This design was run with a modified .lib file in place of the original IHP SG13G2 PDK's. Gate delays, capacitances and power were changed (see the excerpt below), so these are not the results of the original IHP SG13G2. The PDK's .lef, .gds and wire RC files are unchanged.

[src/rtl/stream_demux_pkg.sv]
// Shared types and constants for the stream demultiplexer.
package stream_demux_pkg;

   typedef enum logic [1:0] {IDLE, FWD, DROP} state_t;

   localparam int DROP_CNT_W = 8;

endpackage

[src/rtl/stream_demux_slot.sv]
// One-entry output register for a single demux channel.
module stream_demux_slot #(
   parameter int DATA_W = 4
) (
   input  logic              clk,
   input  logic              rst,
   input  logic              load,
   input  logic [DATA_W-1:0] d_data,
   input  logic              d_last,
   input  logic              ready,
   output logic              valid,
   output logic [DATA_W-1:0] data,
   output logic              last,
   output logic              can_accept
);

   always_comb can_accept = !valid || ready;

   // A load wins over a drain so a back-to-back beat keeps valid asserted.
   always_ff @(posedge clk) begin
      if (rst) begin
         valid <= 1'b0;
         data  <= '0;
         last  <= 1'b0;
      end else if (load) begin
         valid <= 1'b1;
         data  <= d_data;
         last  <= d_last;
      end else if (ready) begin
         valid <= 1'b0;
      end
   end

endmodule

[src/rtl/stream_demux.sv]
// Packet-aware stream demultiplexer: routes each packet to the channel named
// by its first beat and discards packets whose select is out of range.
module stream_demux
   import stream_demux_pkg::*;
#(
   parameter int DATA_W  = 4,
   parameter int NUM_OUT = 4,
   parameter int SEL_W   = (NUM_OUT > 1) ? $clog2(NUM_OUT) : 1
) (
   input  logic                      clk,
   input  logic                      rst,
   input  logic                      s_valid,
   output logic                      s_ready,
   input  logic [DATA_W-1:0]         s_data,
   input  logic [SEL_W-1:0]          s_sel,
   input  logic                      s_last,
   output logic [NUM_OUT-1:0]        m_valid,
   input  logic [NUM_OUT-1:0]        m_ready,
   output logic [NUM_OUT*DATA_W-1:0] m_data,
   output logic [NUM_OUT-1:0]        m_last,
   output logic [DROP_CNT_W-1:0]     drop_cnt
);

   localparam logic [SEL_W:0] NUM_OUT_X = (SEL_W+1)'(NUM_OUT);

   state_t             state;
   logic [SEL_W-1:0]   route_q;
   logic [SEL_W-1:0]   target;
   logic               in_range;
   logic               drop_now;
   logic               target_ok;
   logic               accept;
   logic [NUM_OUT-1:0] slot_ok;
   logic [NUM_OUT-1:0] load;

   // The head beat is steered by s_sel directly; later beats follow route_q.
   always_comb begin
      in_range  = {1'b0, s_sel} < NUM_OUT_X;
      target    = (state == IDLE) ? s_sel : route_q;
      drop_now  = (state == DROP) || ((state == IDLE) && !in_range);
      target_ok = 1'b0;
      for (int unsigned k = 0; k < NUM_OUT; k++) begin
         if (target == SEL_W'(k)) target_ok = slot_ok[k];
      end
      s_ready = !rst && (drop_now || target_ok);
      accept  = s_valid && s_ready;
      load    = '0;
      for (int unsigned k = 0; k < NUM_OUT; k++) begin
         load[k] = accept && !drop_now && (target == SEL_W'(k));
      end
   end

   always_ff @(posedge clk) begin
      if (rst) begin
         state    <= IDLE;
         route_q  <= '0;
         drop_cnt <= '0;
      end else if (accept) begin
         unique case (state)
            IDLE: begin
               route_q <= s_sel;
               if (!in_range && (drop_cnt != '1)) drop_cnt <= drop_cnt + 1'b1;
               if (!s_last) state <= in_range ? FWD : DROP;
            end
            FWD, DROP: begin
               if (s_last) state <= IDLE;
            end
            default: state <= IDLE;
         endcase
      end
   end

   for (genvar k = 0; k < NUM_OUT; k++) begin : g_slot
      stream_demux_slot #(.DATA_W(DATA_W)) u_slot (
         .clk        (clk),
         .rst        (rst),
         .load       (load[k]),
         .d_data     (s_data),
         .d_last     (s_last),
         .ready      (m_ready[k]),
         .valid      (m_valid[k]),
         .data       (m_data[k*DATA_W +: DATA_W]),
         .last       (m_last[k]),
         .can_accept (slot_ok[k])
      );
   end

endmodule

[config.mk]
export PLATFORM = ihp-sg13g2
export DESIGN_NAME = stream_demux
export DESIGN_NICKNAME = d
export VERILOG_FILES = /design/src/rtl/stream_demux_pkg.sv /design/src/rtl/stream_demux_slot.sv /design/src/rtl/stream_demux.sv
export SDC_FILE = /design/constraint.sdc
export NUM_CORES = 1
export LEC_CHECK = 0
export BUFFER_PORTS_ARGS = -buffer_cell sg13g2_buf_2
export CORE_MARGIN = 25
export CORE_UTILIZATION = 47
export DETAILED_ROUTE_END_ITERATION = 7
export LIB_FILES = /design/modified/sg13g2_stdcell_typ_1p20V_25C.lib
export PLACE_DENSITY = 0.77
export SYNTH_ARGS = -nofsm -noshare
export SYNTH_HDL_FRONTEND = slang
export SYNTH_HIERARCHICAL = 1
export SYNTH_SLANG_ARGS = --single-unit
export TNS_END_PERCENT = 5
[constraint.sdc]
create_clock -name clk -period 1.8 [get_ports clk]
set_input_delay 0.09 -clock clk [delete_from_list [all_inputs] [get_ports clk]]
set_output_delay 0.09 -clock clk [all_outputs]
set_load 0.005 [all_outputs]
[ihp-sg13g2_excerpts/config.mk]
# Some lines of ihp-sg13g2/config.mk
# A value set with ?= is a default, which the design's own settings replace.
export DONT_USE_CELLS += \
sg13g2_lgcp_1 \
sg13g2_sighold \
sg13g2_slgcp_1 \
sg13g2_dfrbp_2
export MIN_ROUTING_LAYER    ?= Metal2
export MAX_ROUTING_LAYER    ?= Metal5
[ihp-sg13g2_excerpts/tech.lef]
# Some lines of ihp-sg13g2/lef/sg13g2_tech.lef
LAYER Metal2
  TYPE ROUTING ;
  DIRECTION VERTICAL ;
  PITCH 0.48 ;
  WIDTH 0.20 ;
END Metal2
LAYER Metal3
  TYPE ROUTING ;
  DIRECTION HORIZONTAL ;
  PITCH 0.42 ;
  WIDTH 0.20 ;
END Metal3
LAYER Metal4
  TYPE ROUTING ;
  DIRECTION VERTICAL ;
  PITCH 0.48 ;
  WIDTH 0.20 ;
END Metal4
LAYER Metal5
  TYPE ROUTING ;
  DIRECTION HORIZONTAL ;
  PITCH 0.42 ;
  WIDTH 0.20 ;
END Metal5
# Some lines of ihp-sg13g2/lef/sg13g2_stdcell.lef
SITE CoreSite
  CLASS CORE ;
  SIZE 0.48 BY 3.78 ;
END CoreSite
[ihp-sg13g2_excerpts/setRC.tcl]
# Some lines of ihp-sg13g2/setRC.tcl
# Resistance in kohm and capacitance in pF, per um of wire. Final timing uses extracted values instead.
set_layer_rc -layer Metal2 -resistance 2.53519E-03 -capacitance 1.69121E-04
set_layer_rc -layer Metal3 -resistance 1.54329E-03 -capacitance 1.82832E-04
set_layer_rc -layer Metal4 -resistance 6.31424E-04 -capacitance 1.66454E-04
set_layer_rc -layer Metal5 -resistance 6.84051E-04 -capacitance 8.57431E-05
set_wire_rc -signal -resistance 2.07259E-03 -capacitance 1.73072E-04
set_wire_rc -clock -resistance 2.48603E-03 -capacitance 1.44812E-04
[ihp-sg13g2_excerpts/modified/cells.lib]
/* Modified .lib (not the original IHP SG13G2 values) */
/* Excerpt of the modified library that the flow read. Cells: for some kinds of gate, the type with
   the most total area after synthesis of the first run. It also covers part of the worst setup path
   after layout of the first run. Delay tables are given for some arcs of that path, cut to the rows
   and columns near its slews and loads. Of an arc's conditions, only those that set its delay on
   the path are kept. The other tables are samples, cut to their first index points. Everything else
   is left out. */
/* /design/modified/sg13g2_stdcell_typ_1p20V_25C.lib (modified) */
library (sg13g2_stdcell_typ_1p20V_25C) {
  delay_model : table_lookup;
  capacitive_load_unit (1,pf);
  leakage_power_unit : "1pW";
  time_unit : "1ns";
  voltage_unit : "1V";
  input_threshold_pct_fall : 50;
  input_threshold_pct_rise : 50;
  nom_voltage : 1.2;
  output_threshold_pct_fall : 50;
  output_threshold_pct_rise : 50;
  slew_lower_threshold_pct_fall : 20;
  slew_lower_threshold_pct_rise : 20;
  slew_upper_threshold_pct_fall : 80;
  slew_upper_threshold_pct_rise : 80;
  power_lut_template (POWER_7x7ds1) {
    variable_1 : input_transition_time;
    variable_2 : total_output_net_capacitance;
  }
  lu_table_template (TIMING_DELAY_7x7ds1) {
    variable_1 : input_net_transition;
    variable_2 : total_output_net_capacitance;
  }
  power_lut_template (passive_POWER_7x1ds1) {
    variable_1 : input_transition_time;
  }
  cell (sg13g2_a21oi_2) {
    area : 14.5152;
    cell_leakage_power : 146.525;
    pin (Y) {
      direction : "output";
      function : "!((A1*A2)+B1)";
      timing () {
        related_pin : "A1";
        timing_sense : negative_unate;
        timing_type : combinational;
        cell_fall (TIMING_DELAY_7x7ds1) {
          index_1 ("0.0186, 0.0966, 0.174");
          index_2 ("0.001, 0.0468");
          values ( \
            "0.0613607, 0.227169", \
            "0.108331, 0.298622", \
            "0.137131, 0.361231" \
          );
        }
      }
      internal_power () {
        related_pin : "B1";
        rise_power (POWER_7x7ds1) {
          index_1 ("0.0186, 0.0966, 0.174");
          index_2 ("0.001, 0.0468, 0.078");
          values ( \
            "0.00629997, 0.00774931, 0.00763119", \
            "0.0062805, 0.00712242, 0.00704735", \
            "0.0069456, 0.00677514, 0.00698406" \
          );
        }
      }
    }
    pin (A1) {
      direction : "input";
      capacitance : 0.00424352;
    }
    pin (A2) {
      direction : "input";
      capacitance : 0.0044386;
    }
    pin (B1) {
      direction : "input";
      capacitance : 0.00411728;
    }
  }
  cell (sg13g2_and4_1) {
    area : 14.5152;
    cell_leakage_power : 177.734;
    pin (X) {
      direction : "output";
      function : "(A*B*C*D)";
      timing () {
        related_pin : "A";
        timing_sense : positive_unate;
        timing_type : combinational;
        cell_rise (TIMING_DELAY_7x7ds1) {
          index_1 ("0.0186, 0.0966");
          index_2 ("0.001, 0.0234");
          values ( \
            "0.160434, 0.277276", \
            "0.202843, 0.320652" \
          );
        }
      }
    }
    pin (A) {
      direction : "input";
      capacitance : 0.00220389;
    }
    pin (B) {
      direction : "input";
      capacitance : 0.00232108;
    }
    pin (C) {
      direction : "input";
      capacitance : 0.00231681;
    }
    pin (D) {
      direction : "input";
      capacitance : 0.00232421;
    }
  }
  cell (sg13g2_buf_2) {
    area : 9.072;
    pin (X) {
      direction : "output";
      function : "A";
      timing () {
        related_pin : "A";
        timing_sense : positive_unate;
        timing_type : combinational;
        cell_rise (TIMING_DELAY_7x7ds1) {
          index_1 ("0.0966, 0.174, 0.3294");
          index_2 ("0.001, 0.0468");
          values ( \
            "0.088833, 0.156487", \
            "0.111846, 0.180908", \
            "0.145152, 0.218231" \
          );
        }
      }
    }
    pin (A) {
      direction : "input";
      capacitance : 0.00261926;
    }
  }
  cell (sg13g2_buf_8) {
    area : 23.5872;
    cell_leakage_power : 796.593;
    pin (X) {
      direction : "output";
      function : "A";
    }
    pin (A) {
      direction : "input";
      capacitance : 0.00856578;
    }
  }
  cell (sg13g2_dfrbpq_1) {
    area : 48.9888;
    cell_leakage_power : 571.778;
    pin (Q) {
      direction : "output";
      function : "IQ";
    }
    pin (CLK) {
      direction : "input";
      capacitance : 0.00252041;
      internal_power () {
        rise_power (passive_POWER_7x1ds1) {
          index_1 ("0.0186, 0.0966");
          values ( \
            "0.00983165, 0.00948784" \
          );
        }
      }
    }
    pin (D) {
      direction : "input";
      capacitance : 0.00129185;
    }
    pin (RESET_B) {
      direction : "input";
      capacitance : 0.00462886;
    }
    ff (IQ,IQN) {
      clear : "RESET_B'";
      clocked_on : "CLK";
      next_state : "D";
    }
  }
  cell (sg13g2_dfrbpq_2) {
    area : 50.8032;
    pin (Q) {
      direction : "output";
      function : "IQ";
      timing () {
        related_pin : "CLK";
        timing_sense : non_unate;
        timing_type : rising_edge;
        cell_fall (TIMING_DELAY_7x7ds1) {
          index_1 ("0.0186, 0.0966");
          index_2 ("0.001, 0.0468");
          values ( \
            "0.251862, 0.346045", \
            "0.308603, 0.402678" \
          );
        }
      }
    }
    pin (CLK) {
      direction : "input";
      capacitance : 0.00252894;
    }
    pin (D) {
      direction : "input";
      capacitance : 0.00129518;
    }
    pin (RESET_B) {
      direction : "input";
      capacitance : 0.00466896;
    }
    ff (IQ,IQN) {
      clear : "RESET_B'";
      clocked_on : "CLK";
      next_state : "D";
    }
  }
  cell (sg13g2_inv_1) {
    area : 5.4432;
    cell_leakage_power : 40.322;
    pin (Y) {
      direction : "output";
      function : "!(A)";
      timing () {
        related_pin : "A";
        timing_sense : negative_unate;
        timing_type : combinational;
        cell_rise (TIMING_DELAY_7x7ds1) {
          index_1 ("0.0186, 0.0966");
          index_2 ("0.001, 0.0234");
          values ( \
            "0.0263228, 0.108668", \
            "0.0509868, 0.163045" \
          );
        }
      }
    }
    pin (A) {
      direction : "input";
      capacitance : 0.00200722;
    }
  }
  cell (sg13g2_mux2_1) {
    area : 18.144;
    cell_leakage_power : 248.802;
    pin (X) {
      direction : "output";
      function : "(!S*A0)+(S*A1)";
    }
    pin (A0) {
      direction : "input";
      capacitance : 0.00233566;
    }
    pin (A1) {
      direction : "input";
      capacitance : 0.00242307;
    }
    pin (S) {
      direction : "input";
      capacitance : 0.00424226;
    }
  }
  cell (sg13g2_mux2_2) {
    area : 19.9584;
    pin (X) {
      direction : "output";
      function : "(!S*A0)+(S*A1)";
      timing () {
        related_pin : "S";
        timing_sense : negative_unate;
        timing_type : combinational;
        when : "(A0 * !A1)";
        cell_fall (TIMING_DELAY_7x7ds1) {
          index_1 ("0.0966, 0.174, 0.3294");
          index_2 ("0.001, 0.0468");
          values ( \
            "0.220381, 0.310266", \
            "0.244671, 0.334335", \
            "0.279603, 0.369216" \
          );
        }
      }
    }
    pin (A0) {
      direction : "input";
      capacitance : 0.00232855;
    }
    pin (A1) {
      direction : "input";
      capacitance : 0.00241523;
    }
    pin (S) {
      direction : "input";
      capacitance : 0.00423543;
    }
  }
  cell (sg13g2_nand2b_1) {
    area : 9.072;
    cell_leakage_power : 79.7432;
    pin (Y) {
      direction : "output";
      function : "!(!A_N*B)";
      timing () {
        related_pin : "A_N";
        timing_sense : positive_unate;
        timing_type : combinational;
        cell_rise (TIMING_DELAY_7x7ds1) {
          index_1 ("0.0186, 0.0966");
          index_2 ("0.001, 0.0234");
          values ( \
            "0.0849065, 0.191628", \
            "0.139269, 0.246921" \
          );
        }
      }
      internal_power () {
        related_pin : "B";
        rise_power (POWER_7x7ds1) {
          index_1 ("0.0186, 0.0966");
          index_2 ("0.001, 0.0234");
          values ( \
            "0.0027908, 0.00299996", \
            "0.00259318, 0.00281978" \
          );
        }
      }
    }
    pin (A_N) {
      direction : "input";
      capacitance : 0.00192827;
    }
    pin (B) {
      direction : "input";
      capacitance : 0.00260182;
    }
  }
  cell (sg13g2_nor2_1) {
    area : 7.2576;
    cell_leakage_power : 63.0219;
    pin (Y) {
      direction : "output";
      function : "!(A+B)";
      timing () {
        related_pin : "A";
        timing_sense : negative_unate;
        timing_type : combinational;
        cell_rise (TIMING_DELAY_7x7ds1) {
          index_1 ("0.0186, 0.0966");
          index_2 ("0.001, 0.0234");
          values ( \
            "0.0528544, 0.217875", \
            "0.0826694, 0.25709" \
          );
        }
      }
    }
    pin (A) {
      direction : "input";
      capacitance : 0.00209807;
    }
    pin (B) {
      direction : "input";
      capacitance : 0.00201415;
    }
  }
  cell (sg13g2_o21ai_1) {
    area : 9.072;
    cell_leakage_power : 154.501;
    pin (Y) {
      direction : "output";
      function : "!((A1+A2)*B1)";
      timing () {
        related_pin : "A2";
        timing_sense : negative_unate;
        timing_type : combinational;
        cell_rise (TIMING_DELAY_7x7ds1) {
          index_1 ("0.0186, 0.0966");
          index_2 ("0.001, 0.0234");
          values ( \
            "0.101762, 0.376473", \
            "0.152941, 0.438466" \
          );
        }
      }
    }
    pin (A1) {
      direction : "input";
      capacitance : 0.00246123;
    }
    pin (A2) {
      direction : "input";
      capacitance : 0.00243864;
    }
    pin (B1) {
      direction : "input";
      capacitance : 0.00234303;
    }
  }
  cell (sg13g2_tiehi) {
    area : 7.2576;
    cell_leakage_power : 56.3241;
    pin (L_HI) {
      direction : "output";
      function : "1";
    }
  }
}
# results with the modified .lib
* Word level (Yosys, flattened, before mapping)
Cells that the tools add are included.
Cells by class: order comparisons 0, bitwise gates (word level) 0, muxes and demuxes 16, shift operators 0, reductions and logical operators 26, equal/unequal tests 7, $mul 0, div/mod/pow operators 0, $add $sub $neg 0
Operator list (number):
- 1-bit 2-to-1 mux | 12
- 2-bit nonzero test | 4
- 1-bit logical AND | 7
- 2-bit equality test (second input constant) | 3
- 1-bit zero test | 6
- 2-bit 2-to-1 mux | 3
- 1-bit logical OR | 5
- 2-bit by 1-bit equality test with 1-bit output (second input constant) | 2
- 2-bit zero test | 2
- 2-bit inequality test (second input constant) | 2
- 2-bit one-hot mux with 2 select lines | 1
- 3-bit AND reduction | 1
- 2-bit OR reduction | 1
Storage, ports and cells: logic and storage cells 63, latch bits 0, memory bits (read-only) 0, memories 0, register bits after elaboration 28, input bits 14, RAM bits 0

* Logic depth before layout (Yosys ltp)
Gate-level depths: netlist of the first run.
depth after elaboration 13, depth in mapped cells 7

* Modules after synthesis
Netlist of the first run, hierarchy kept.
By module, submodules not included:
- stream_demux_slot | area each 502.6 um^2, cells an instance 26, times used 4
- stream_demux | area each 620.5 um^2, cells an instance 52, times used 1

* Worst setup path before layout of the first run
Ideal clock, no wire load.
kind register to register, start register state[0], end register g_slot[2].u_slot.data[1], stages on the path, launching flop included 8, setup time 0.195 ns, buffers on the path 1, path slack -0.102 ns, arrival time 1.707 ns, data required time 1.605 ns, cell sequence dfrbpq_1 -> nand2b_1 -> o21ai_1 -> mux2_2 -> a221oi_1 -> buf_8 -> nand2b_1 -> a21oi_2
On the way: word-level cells in the longest chain between the ends 12
Ends and longest elaborated chain:
- start: declaration | RTL line stream_demux.sv:26 | state_t state;
- start signal: assignment | RTL line stream_demux.sv:63 | if (!s_last) state <= in_range ? FWD : DROP;
- 2-bit zero test
- 2-bit 2-to-1 mux
- 2-bit zero test | RTL line stream_demux.sv:43 | if (target == SEL_W'(k)) target_ok = slot_ok[k];
- 1-bit 2-to-1 mux (4 in series) | RTL line stream_demux.sv:43
- 1-bit logical OR | RTL line stream_demux.sv:45 | s_ready = !rst && (drop_now || target_ok);
- 1-bit logical AND | RTL line stream_demux.sv:45
- 1-bit logical AND | RTL line stream_demux.sv:46 | accept = s_valid && s_ready;
- 1-bit logical AND | RTL line stream_demux.sv:49 | load[k] = accept && !drop_now && (target == SEL_W'(k));
- 1-bit logical AND (*) | RTL line stream_demux.sv:49
- named net load[2] | RTL line stream_demux.sv:34 | logic [NUM_OUT-1:0] load;
- end signal: assignment | RTL line stream_demux_slot.sv:27 | data <= d_data;
- end: declaration | RTL line stream_demux_slot.sv:12 | output logic [DATA_W-1:0] data,
The timed path passes the listed nets; every way through them passes the cells marked *. A chain may end at the register's enable or synchronous reset.

* Final worst setup path of the first run
start register state[0], end register g_slot[2].u_slot.data[3]
Same word-level chain as after synthesis.

* Use of the excerpt's cells after synthesis of the first run
Instances and area:
- dfrbpq_1 | number 27, total area 1322.7 um^2
- a21oi_2 | number 17, total area 246.8 um^2
- nand2b_1 | number 22, total area 199.6 um^2
- buf_8 | number 4, total area 94.3 um^2
- mux2_1 | number 5, total area 90.7 um^2
- inv_1 | number 10, total area 54.4 um^2
- nor2_1 | number 5, total area 36.3 um^2
- tiehi | number 5, total area 36.3 um^2
- o21ai_1 | number 3, total area 27.2 um^2
- mux2_2 | number 1, total area 20.0 um^2
- and4_1 | number 1, total area 14.5 um^2
- types not in the excerpt (11) | number 56, total area 488.0 um^2
- all cells | number 156, total area 2630.8 um^2

* Cell delays on the worst setup path of the routed design of the first run
Extracted parasitics: loads include the wires, and delays are computed at the effective capacitance, not at the whole load.
Launch: kind register to register, clock arrival at the launching flip-flop 0.1837 ns
Arc by arc:
- dfrbpq_2 | arc CLK -> Q, edge in and out rise -> fall, wire delay to the input 0.0000 ns, slew at the input 0.0439 ns, load 0.0113 pF, cell delay 0.2914 ns, output arrival 0.4751 ns
- nand2b_1 | arc A_N -> Y, edge in and out fall -> fall, wire delay to the input 0.0000 ns, slew at the input 0.0464 ns, load 0.0073 pF, cell delay 0.1652 ns, output arrival 0.6403 ns
- o21ai_1 | arc A2 -> Y, edge in and out fall -> rise, wire delay to the input 0.0000 ns, slew at the input 0.0914 ns, load 0.0084 pF, cell delay 0.2442 ns, output arrival 0.8845 ns
- mux2_2 | arc S -> X, edge in and out rise -> fall, wire delay to the input 0.0001 ns, slew at the input 0.2197 ns, load 0.0071 pF, cell delay 0.2668 ns, output arrival 1.1514 ns
- a221oi_1 | arc A1 -> Y, edge in and out fall -> rise, wire delay to the input 0.0001 ns, slew at the input 0.0488 ns, load 0.0034 pF, cell delay 0.2374 ns, output arrival 1.3889 ns
- buf_2 | arc A -> X, edge in and out rise -> rise, wire delay to the input 0.0000 ns, slew at the input 0.2028 ns, load 0.0133 pF, cell delay 0.1368 ns, output arrival 1.5257 ns
- buf_8 | arc A -> X, edge in and out rise -> rise, wire delay to the input 0.0001 ns, slew at the input 0.0423 ns, load 0.0303 pF, cell delay 0.0748 ns, output arrival 1.6006 ns
- nand2b_1 | arc A_N -> Y, edge in and out rise -> rise, wire delay to the input 0.0005 ns, slew at the input 0.0273 ns, load 0.0060 pF, cell delay 0.1145 ns, output arrival 1.7157 ns
- a21oi_2 | arc A1 -> Y, edge in and out rise -> fall, wire delay to the input 0.0001 ns, slew at the input 0.0721 ns, load 0.0061 pF, cell delay 0.1140 ns, output arrival 1.8298 ns
End of the path: arrival time 1.8298 ns, data required time 1.7790 ns, path slack -0.0508 ns

# results with the modified .lib
==> results of run 1 <==
-- routing by layer --
metal | vias to the layer above | part of all wire, %
Metal1 | 644 | -
Metal2 | 470 | 54
Metal3 | 15 | 44
Metal4 | 0 | 2.1
Metal5 | - | 0
-- Yosys cell counts, drive strengths merged --
cell / n
inv: 10
nor2b: 2
buf: 12
nor2: 5
a21oi: 28
a221oi: 1
nor3: 2
dfrbpq: 27
a22oi: 1
nand3b: 2
nand2: 22
mux2: 6
nand2b: 26
o21ai: 3
tiehi: 5
nand3: 2
and4: 1
tielo: 1
-- worst min path at each step --
stage          cells past startpoint       from  slack [ns]                        to
2_1_floorplan                      1        rst        0.17  g_slot[0].u_slot/data[1]
3_3_place_gp                       3  s_data[0]        0.38  g_slot[3].u_slot/data[0]
3_5_place_dp                       3  s_data[0]        0.38  g_slot[2].u_slot/data[0]
4_1_cts                            3  s_data[0]        0.18  g_slot[2].u_slot/data[0]
5_1_grt                            3  s_data[0]        0.17  g_slot[3].u_slot/data[0]
6_report                           3  s_data[0]        0.19  g_slot[3].u_slot/data[0]
-- worst register-to-register path: stages, from the launching register on --
cell,delay [ns]
dfrbpq_2,0.29
nand2b_1,0.17
o21ai_1,0.24
mux2_2,0.27
a221oi_1,0.24
buf_2,0.14
buf_8,0.07
nand2b_1,0.12
a21oi_2,0.11
-- kinds of logic (layout without fill, tap and decap cells) --
group,count (synthesis),in the layout
AO/OA/AOI/OAI,33,33
buffers and inverters,22,74
flip-flops,27,27
multiplexers,6,6
other,6,35
AND/OR/NAND/NOR,62,62
-- power groups by stage --
stage	registers [mW]	clock network, mW	logic, mW
final	0.748	0.230	0.120
after global routing	0.748	0.263	0.134
after CTS	0.748	0.241	0.118
after detailed placement	0.757	0	0.116
after global placement	0.757	0	0.115
after floorplan	0.758	0	0.0715
-- layout by cell type, fill, tap and decap left out, drive strengths merged --
cell type	synthesis	layout
a21oi	28	28
a221oi	1	1
a22oi	1	1
and4	1	1
buf	12	62
dfrbpq	27	27
inv	10	12
mux2	6	6
nand2	22	22
nand2b	26	26
nand3	2	2
nand3b	2	2
nor2	5	5
nor2b	2	2
nor3	2	2
o21ai	3	3
tiehi	5	27
tielo	1	8
-- final cells by class --
cell class | instances | share of cell area (%)
timing repair buffer | 56 | 15.6
clock buffer | 6 | 2.45
tie | 35 | 7.63
sequential | 27 | 39.8
clock inverter | 2 | 0.327
multi-input combinational | 101 | 32.6
inverter | 10 | 1.63
-- repair_timing --
item / 4_1_cts / 5_1_grt
setup buffers: 1 / 0
resized for setup: 3 / 5
pin swaps: 3 / 5
endpoints found under the hold margin: 0 / 0
endpoints found under the setup margin: 6 / 20
-- flip-flops by register name, indices dropped and copies added, names as in the netlist --
signal               cells
g_slot.u_slot/data      16
g_slot.u_slot/valid      4
state                    1
route_q                  2
g_slot.u_slot/last       4
-- metrics by stage --
step	cells	TNS [ns]
6_report	237	-0.177
5_1_grt	237	-1.34
4_1_cts	237	-0.0512
3_5_place_dp	228	-0.116
3_3_place_gp	228	0
2_1_floorplan	185	-0.204
==> results.md, run 1 <==
* Status: finished, violations left
* Failing checks: setup timing
* YS warnings at 7
* Die W at 125 um
* Cells after Synth at 156
* Final Power at 1.10 mW
* Port Buffers at 38
* Sequential power share at 68.1%
* Pre-CTS WS at -0.0514 ns
* CP cell instances: nand2b_1 -> o21ai_1 -> mux2_2 -> a221oi_1 -> buf_2 -> buf_8 -> nand2b_1 -> a21oi_2
* Slowest cell on the critical path: dfrbpq_2
* Post-place instance area at 3200 um^2
* Min Tclk post-route at 1.85 ns
* Routability cong. at 0.536
* Fin crit share at 103%
* Post-DP HPWL at 4340 um
* Post-synthesis simple-gate area fraction at 20.8%
* Metal3 Use GR at 7.34%
* Initial Utilization at 49.6%
* Final Hold Vio Count at 0
* Vias in the first global route at 1,229
* Hold_buf cts at 0
* Pleak at 135 nW
* Crit. path cell count at 8
* XOR/XNOR share of the synthesized area at 0%
* Minimum hold slack at 0.188 ns
* Core Util, Final at 62.7%
* Crit-path max FO at 8
* Metal4 WL post-DR at 110 um
* Clock sinks at 27
* Fin area at 3330 um^2
* RSZ-0062 raised after global routing: true
* Switching Fraction at 16.5%
* Sequential cell area at 1320 um^2
* Mapped Area at 2630 um^2
* DRC Markers at 0
* Kind of critical path: flip-flop to flip-flop
* Synth unique cells at 22
* Clock Path Buffers at 2
* Multi-input combinational cell area at 1090 um^2
* CTS tree: done
* Die height at 125 um
* Logic pwr share at 11.0%
* Global-route Metal2 utilization at 12.3%
* Top Ports at 47
* Net Sw Power at 0.181 mW
* Largest family of logic cells by synthesized area: simple AND/OR/NAND/NOR gates
* Worst EP required at 1.78 ns
* VDD IR max at 5.76 mV
* Synth area leader: dfrbpq_1
* CP top delay family: compound AO/OA/AOI/OAI gates
* Clock Latency Late Sink at 0.18 ns
* # fillers at 288
* Die area at 15,600 um^2
* Clk slew on worst S/H paths at 0.04 ns
* Origin of the critical flop-to-flop path: state[0]
* HP Class: primary input to flip-flop
* Final nets at 250
* Max-fanout violation count at 0
* Synth Area per Inst at 16.9 um^2
* GR Metal4 Demand/Resource at 0%
* Max-cap violations at 0
* Wirelength per Cell at 22.2 um
* WP buf/inv at 2
* Crit path to: g_slot[2].u_slot/data[3]
* Antenna Nets Post-Route at 0
* Crit path DAT at 1.83 ns
* Vias per cell at 4.76
* Top cells by area, synth: dfrbpq_1 (50%), a21oi_2 (9.4%), nand2b_1 (7.6%)
* CTS root buffer: buf_4
* DR iter-0 viols at 84
* H-tree levels at 2
* R2R cell count at 8
* Synthesized flop and latch total at 27
* Setup-failing EPs final at 6
* Post-synthesis compound-gate area fraction at 15.2%
* Startpoint types: flip-flop
* Final worst setup slack at -0.0508 ns
* Vias at 1,129
* Top cell by count, worst path: nand2b_1
* Total internal power at 0.917 mW
* Sequential-to-total area share from yosys stat at 50.3%
* Tapcells at 0
* Clock Skews at 0.00241 ns
* CP peak stage delay at 0.29 ns
* Critical Path Source: state[0]
* Core Area at 5310 um^2
* Area Overhead vs Synth at 26.6%
* Reg2reg end: g_slot[2].u_slot/data[3]
* Fmax at 540 MHz
* Wire length on Metal2 at 2820 um
* Power density over cell area at 330 nW/um^2
* Worst slew pin tran at 0.220 ns
* Total routed wirelength at 5260 um
* Multiplexer area fraction after synthesis at 4.21%
* Largest net degree at the start of global routing at 9
* GR Overflow Total at 0
* Layout cell share with drive strength beyond 1 at 34.6%
* Site Rows at 19
* Drt pass-1 iters at 4
* Slew Limit Fails at 0
* CTS buffer count at 5
* GRT busiest layer: Metal2
* First-pass GRT wire length at 7900 um
* Metal3 WL at 2330 um
* CP Capture Type: flip-flop
* R2R Setup Slk at -0.05 ns
* Total GRT Usage at 4.77%
* Slew HR at 91.2%
* Ant diodes at 0
* Initial antenna violation count at 0
* Yosys top cell area share at 50.3%
* Clock power frac at 20.9%
(Power assumes the default switching activity.)
==> run 2, diff against run 1 <==
--- a/config.mk
+++ b/config.mk
@@ -6,6 +6,7 @@
 export NUM_CORES = 1
 export LEC_CHECK = 0
 export BUFFER_PORTS_ARGS = -buffer_cell sg13g2_buf_2
+export CAP_MARGIN = 20
 export CORE_MARGIN = 25
 export CORE_UTILIZATION = 47
 export DETAILED_ROUTE_END_ITERATION = 7
==> constraint.sdc (replaced) <==
create_clock -name clk -period 1.5 [get_ports clk]
set_input_delay 0.075 -clock clk [delete_from_list [all_inputs] [get_ports clk]]
set_output_delay 0.075 -clock clk [all_outputs]
set_load 0.005 [all_outputs]
# results with the modified .lib
==> run 2 against run 1 <==
Net effect: critical path depth rose by 1; worst hold slack lost 0.092 ns; first-iteration DRC count is 60% lower; final cell count rose by 6.8%; the flow still finishes with violations (setup timing); global-route usage grew 0.17 points; fmax down 5.0%; combinational power is 29% higher; wire length rose by 5.2%; flip-flop and latch count unchanged; via count grew 6.6%.
==> results.md, run 2 (same netlist as run 1, synthesis figures left out) <==
* Status: finished, violations left
* Failing checks: setup timing
* Layout cell share with drive strength beyond 1 at 31.2% (-3.4 points)
* Top flop regs: g_slot.u_slot/data (16), g_slot.u_slot/last (4), g_slot.u_slot/valid (4)
* Final nets at 268 (+7.2%)
* Logic pwr share at 11.7% (+0.7 points)
* Startpoint types: flip-flop
* Hold_buf cts at 0 (unchanged)
* Clock Skews at 0.00532 ns (+0.00291 ns)
* Clock sinks at 27 (unchanged)
* First-pass GRT wire length at 8520 um (+7.9%)
* Final worst setup slack at -0.447 ns (-0.396 ns)
* Core Area at 5310 um^2 (unchanged)
* Commonest non-fill, non-tap cell in the layout: buf_2
* Area Overhead vs Synth at 30.9%
* Drt pass-1 iters at 4 (unchanged)
* Total routed wirelength at 5530 um (+5.2%)
* Final std cells w/o fill at 253 (+6.8%)
* Crit path DAT at 1.93 ns (+0.10 ns)
* Pre-CTS WS at -0.380 ns (-0.328 ns)
* Kind of critical path: flip-flop to flip-flop
* R2R cell count at 9 (+1)
* Wirelength per Cell at 21.8 um (-1.5%)
* Top Ports at 47 (unchanged)
* Min Tclk post-route at 1.95 ns (+0.0964 ns)
* Max reg flops at 16 (unchanged)
* Vias in the first global route at 1,335 (+8.6%)
* DR iter-0 viols at 34 (-60%)
* R2R Setup Slk at -0.45 ns (-0.40 ns)
* Clock Latency Late Sink at 0.18 ns (about the same)
* Cells after DPL at 242 (+6.1%)
* Metal3 WL at 2380 um (+2.0%)
* Ant diodes at 0 (unchanged)
* Routability cong. at 0.536 (about the same)
* Worst EP required at 1.49 ns (-0.29 ns)
* Reg2reg end: g_slot[2].u_slot/data[1]
* Slew HR at 89.8% (-1.5 points)
* RSZ-0062 raised after global routing: true
* GR Overflow Total at 0 (unchanged)
* HP Class: primary input to flip-flop
* Clk slew on worst S/H paths at 0.04 ns (about the same)
* Max-cap violations at 0 (unchanged)
* Origin of the critical flop-to-flop path: state[0]
* Site Rows at 19 (unchanged)
* Clock power frac at 20.7% (-0.2 points)
* Largest net degree at the start of global routing at 9 (unchanged)
* Clock Path Buffers at 2 (unchanged)
* Most frequent cells in the layout: buf_2 (45), tiehi (27), buf_1 (27)
* Metal4 WL post-DR at 67 um (-39%)
* Total internal power at 1.10 mW (+20%)
* Port Buffers at 38 (unchanged)
* Die W at 125 um (unchanged)
* Die height at 125 um (unchanged)
* WHS Path Cells at 2 (-1)
* Total GRT Usage at 4.94% (+0.17 points)
* H-tree levels at 2 (unchanged)
* Antenna Nets Post-Route at 0 (unchanged)
* VDD IR max at 4.32 mV (-25%)
* Power density over cell area at 385 nW/um^2 (+17%)
* Initial Utilization at 49.6% (unchanged)
* Wire length on Metal2 at 3080 um (+9.6%)
* Die area at 15,600 um^2 (unchanged)
* Total negative slack at -6.19 ns (-6.01 ns)
* Crit-path max FO at 8 (unchanged)
* CTS tree: done
* Slew Limit Fails at 0 (unchanged)
* Initial antenna violation count at 0 (unchanged)
* Worst slew pin tran at 0.256 ns (+0.0367 ns)
* Startpoint of the worst hold path: rst
* Setup-failing EPs final at 28 (+22)
* Final Hold Vio Count at 0 (unchanged)
* CTS root buffer: buf_4
* Fmax at 514 MHz (-5.0%)
* Vias at 1,203 (+6.6%)
* CTS buffer count at 5 (unchanged)
* Minimum hold slack at 0.0965 ns (-0.0918 ns)
* Sequential power share at 67.6% (-0.5 points)
* Net Sw Power at 0.224 mW (+23%)
* Switching Fraction at 16.8% (+0.35 points)
* Largest Register: g_slot.u_slot/data
* Hold endpoint: g_slot[2].u_slot/data[2]
* Max-fanout violation count at 0 (unchanged)
* Tapcells at 0 (unchanged)
* Pleak at 128 nW (-5.4%)
* Vias per cell at 4.75 (-0.18%)
* DRC Markers at 0 (unchanged)
* Fin crit share at 130% (+27 points)
* CP Capture Type: flip-flop
* Post-DP HPWL at 4670 um (+7.5%)
* # fillers at 286 (-0.69%)
run 2: final cells by class:
cell class / count / area (um^2) / area share (%)
sequential: 27 / 1320 / 38.5
timing repair buffer: 74 / 657 / 19.1
inverter: 10 / 54.4 / 1.58
clock buffer: 6 / 81.6 / 2.37
tie: 35 / 254 / 7.38
multi-input combinational: 101 / 1070 / 31.1
run 2: worst max-delay path, stage by stage, from the launching register on:
cell	delay, ns
dfrbpq_2	0.29
nand2b_1	0.16
o21ai_1	0.20
buf_2	0.12
mux2_2	0.21
a221oi_1	0.31
buf_2	0.16
buf_8	0.08
nand2_1	0.09
a21oi_2	0.14
run 2: repair_timing:
action,CTS,global route
pin swaps,9,6
resized for setup,4,2
setup buffers,3,2
setup endpoints to repair,28,28
run 2: power by group through the flow:
stage | combinational, mW | sequential [mW] | clock [mW]
final | 0.155 | 0.897 | 0.274
after global routing | 0.173 | 0.897 | 0.305
after CTS | 0.152 | 0.897 | 0.279
after detailed placement | 0.148 | 0.909 | 0
after global placement | 0.145 | 0.908 | 0
after floorplan | 0.0858 | 0.909 | 0
run 2: worst max path at each step:
stage | start | to | slack (ns) | cells past startpoint
after floorplan | state[0] | g_slot[2].u_slot/data[1] | -0.35 | 7
after global placement | state[0] | g_slot[1].u_slot/data[1] | -0.25 | 10
after CTS | state[0] | g_slot[2].u_slot/data[1] | -0.34 | 9
final | state[0] | g_slot[2].u_slot/data[1] | -0.45 | 9
after detailed placement | state[0] | g_slot[2].u_slot/data[0] | -0.38 | 8
after global routing | state[0] | g_slot[2].u_slot/data[1] | -0.53 | 9
run 2: layer usage:
layer / share of wire (%) / GRT usage, % / up-vias
Metal1: - / - / 680
Metal2: 56 / 12.6 / 513
Metal3: 43 / 7.68 / 10
Metal4: 1.2 / 0.0890 / 0
Metal5: 0 / 0 / -
run 2: stage by stage:
step                      power [mW]  area (um^2)  util (%)
after floorplan                0.995         2840         -
after global placement          1.05         3300      62.2
after detailed placement        1.06         3300      62.2
after CTS                       1.33         3420      64.4
after global routing            1.38         3440      64.9
final                           1.33         3440      64.9
==> run 3, diff against run 2 <==
--- a/config.mk
+++ b/config.mk
@@ -5,13 +5,14 @@
 export SDC_FILE = /design/constraint.sdc
 export NUM_CORES = 1
 export LEC_CHECK = 0
-export BUFFER_PORTS_ARGS = -buffer_cell sg13g2_buf_2
 export CAP_MARGIN = 20
 export CORE_MARGIN = 25
-export CORE_UTILIZATION = 47
+export CORE_UTILIZATION = 55
 export DETAILED_ROUTE_END_ITERATION = 7
+export DONT_BUFFER_PORTS = 1
 export LIB_FILES = /design/modified/sg13g2_stdcell_typ_1p20V_25C.lib
-export PLACE_DENSITY = 0.77
+export MAX_ROUTING_LAYER = Metal4
+export PLACE_DENSITY = 0.76
 export SYNTH_ARGS = -nofsm -noshare
 export SYNTH_HDL_FRONTEND = slang
 export SYNTH_HIERARCHICAL = 1
# results with the modified .lib
==> run 3 against run 2 <==
Net effect: via count is 4.6% lower; critical endpoint is now g_slot[2].u_slot/last; critical path type unchanged; largest cell class unchanged; worst setup slack lost 0.0089 ns; critical path depth up 1; the flow finishes with violations (hold timing, setup timing); non-clock buffer count shrank 45.
==> results.md, run 3 (same netlist as run 1, synthesis figures left out) <==
* Vias at 1,148 (-4.6%)
* Worst slew pin tran at 0.222 ns (-0.0340 ns)
* Power density over cell area at 399 nW/um^2 (+3.5%)
* Crit path to: g_slot[2].u_slot/last
* CTS root buffer: buf_2
* Drt pass-1 iters at 4 (unchanged)
* HP Class: primary input to flip-flop
* Min Tclk post-route at 1.96 ns (+0.00892 ns)
* Total GRT Usage at 7.54% (+2.6 points)
* Final nets at 223 (-17%)
* Clock sinks at 27 (unchanged)
* VDD IR max at 5.75 mV (+33%)
* Multi-input combinational cell area at 1120 um^2 (+4.1%)
* Layout cell share with drive strength beyond 1 at 24.5% (-6.7 points)
* CTS buffer count at 5 (unchanged)
* Status: finished, violations left
* Final std cells w/o fill at 208 (-18%)
* Area Overhead vs Synth at 17.5%
* Pleak at 94.6 nW (-26%)
* Top flop regs: g_slot.u_slot/data (16), g_slot.u_slot/last (4), g_slot.u_slot/valid (4)
* Final Hold Vio Count at 24 (+24)
* Die height at 119 um (-4.5%)
* Die W at 119 um (-4.5%)
* Worst EP required at 1.50 ns (about the same)
* RSZ-0062 raised after global routing: true
* Ant diodes at 0 (unchanged)
* Max-fanout violation count at 0 (unchanged)
* Fin area at 3090 um^2 (-10%)
* Site Rows at 17 (-2)
* Clock Skews at 0.00770 ns (+0.00239 ns)
* Clock Path Buffers at 2 (unchanged)
* Routability cong. at 0.712 (+33%)
* Core Area at 4410 um^2 (-17%)
* Antenna Nets Post-Route at 0 (unchanged)
* Largest Register: g_slot.u_slot/data
* Fin crit share at 130% (+0.59 points)
* Clock Latency Late Sink at 0.19 ns (about the same)
* Startpoint types: flip-flop
* Minimum hold slack at -0.0543 ns (-0.151 ns)
* GRT busiest layer: Metal2
* CP Capture Type: flip-flop
* Commonest non-fill, non-tap cell in the layout: tiehi
* GR Metal4 Demand/Resource at 0% (-0.089 points)
* Crit path DAT at 1.95 ns (+0.02 ns)
* Global-route Metal2 utilization at 14.1% (+1.5 points)
* Initial Utilization at 59.6% (+10 points)
* Most frequent cells in the layout: tiehi (27), dfrbpq_1 (26), a21oi_2 (25)
* Initial antenna violation count at 0 (unchanged)
* Total routed wirelength at 5410 um (-2.2%)
* H-tree levels at 2 (unchanged)
* Slew Limit Fails at 0 (unchanged)
* Origin of the critical flop-to-flop path: state[0]
* Cells after DPL at 198 (-18%)
* Post-place instance area at 2930 um^2 (-11%)
* Sequential cell area at 1320 um^2 (unchanged)
* Critical Path Source: state[0]
* Total negative slack at -6.57 ns (-0.379 ns)
* Metal3 Use GR at 8.33% (+0.65 points)
* R2R cell count at 10 (+1)
* Pre-CTS WS at -0.454 ns (-0.0740 ns)
* Reg2reg end: g_slot[2].u_slot/last
* Slew HR at 91.1% (+1.4 points)
* Post-DP HPWL at 4200 um (-10%)
* Port Buffers at 0 (-100%)
* Crit-path max FO at 8 (unchanged)
* Vias per cell at 5.52 (+16%)
* Max reg flops at 16 (unchanged)
* Die area at 14,200 um^2 (-8.9%)
* CTS tree: done
* DR iter-0 viols at 61 (+79%)
* Final worst setup slack at -0.456 ns (-0.00892 ns)
* Wirelength per Cell at 26.0 um (+19%)
* DRC Markers at 0 (unchanged)
* Failing checks: hold timing, setup timing
* Tapcells at 0 (unchanged)
* Clk slew on worst S/H paths at 0.07 ns (+0.03 ns)
* GR Overflow Total at 0 (unchanged)
* # fillers at 213 (-26%)
* First-pass GRT wire length at 8210 um (-3.7%)
* Top Ports at 47 (unchanged)
* Largest net degree at the start of global routing at 33 (+24)
* Setup-failing EPs final at 27 (-3.6%)
* Fmax at 511 MHz (-0.46%)
* Vias in the first global route at 1,185 (-11%)
* Max-cap violations at 0 (unchanged)
* R2R Setup Slk at -0.46 ns (about the same)
* Kind of critical path: flip-flop to flip-flop
==> run 3: cell types whose count changed in the layout (fill, tap and decap cells not counted), sizes merged <==
| cell | change |
|---|---|
| buf | -45 |
==> run 3: how the worst min path moves through the flow <==
stage,start,end,slack (ns),cells after the start
finish,rst,g_slot[0].u_slot/data[1],-0.05,1
global placement,rst,g_slot[1].u_slot/data[2],0.17,1
detailed placement,rst,g_slot[0].u_slot/data[1],0.18,1
CTS,rst,g_slot[0].u_slot/data[1],-0.04,1
global route,rst,g_slot[1].u_slot/data[1],-0.07,1
floorplan,rst,g_slot[0].u_slot/data[1],0.16,1
==> run 3: cell type report <==
cell class	instances	share of cell area, %
Tie cell	35	8.22
Inverter	10	1.76
Multi-Input combinational cell	101	36.1
Sequential cell	27	42.8
Timing Repair Buffer	29	9.33
Clock buffer	6	1.76
==> run 3: what timing repair did <==
action | CTS | global route
setup endpoints to repair | 28 | 28
resized for setup | 7 | 8
hold endpoints to repair | 24 | 24
setup buffers | 2 | 2
pin swaps | 14 | 10
==> run 3: power breakdown <==
group | internal [mW] | switching (mW)
registers | 0.884 | 0.00944
clock network | 0.0758 | 0.139
logic | 0.0707 | 0.0541
==> run 3: metal layers <==
| metal | vias up | wire length, um |
|---|---|---|
| Metal5 | - | 0 |
| Metal4 | 0 | 128 |
| Metal3 | 35 | 2350 |
| Metal2 | 522 | 2930 |
| Metal1 | 591 | - |
==> run 3: through the flow <==
step	power, mW	util, %	hold slack [ns]
after global placement	1.02	66.4	0.173
after CTS	1.23	68.7	-0.0449
final	1.23	70.1	-0.0543
after floorplan	0.995	-	0.155
after global routing	1.28	70.1	-0.0683
after detailed placement	1.02	66.4	0.176
==> run 3: critical path: stages, from the launching register on <==
cell and delay (ns):
dfrbpq_2 0.31, nand2b_1 0.17, o21ai_1 0.19, buf_2 0.12
mux2_2 0.21, a221oi_1 0.25, buf_1 0.13, buf_2 0.08
buf_8 0.07, nand2b_1 0.11, a21oi_2 0.12
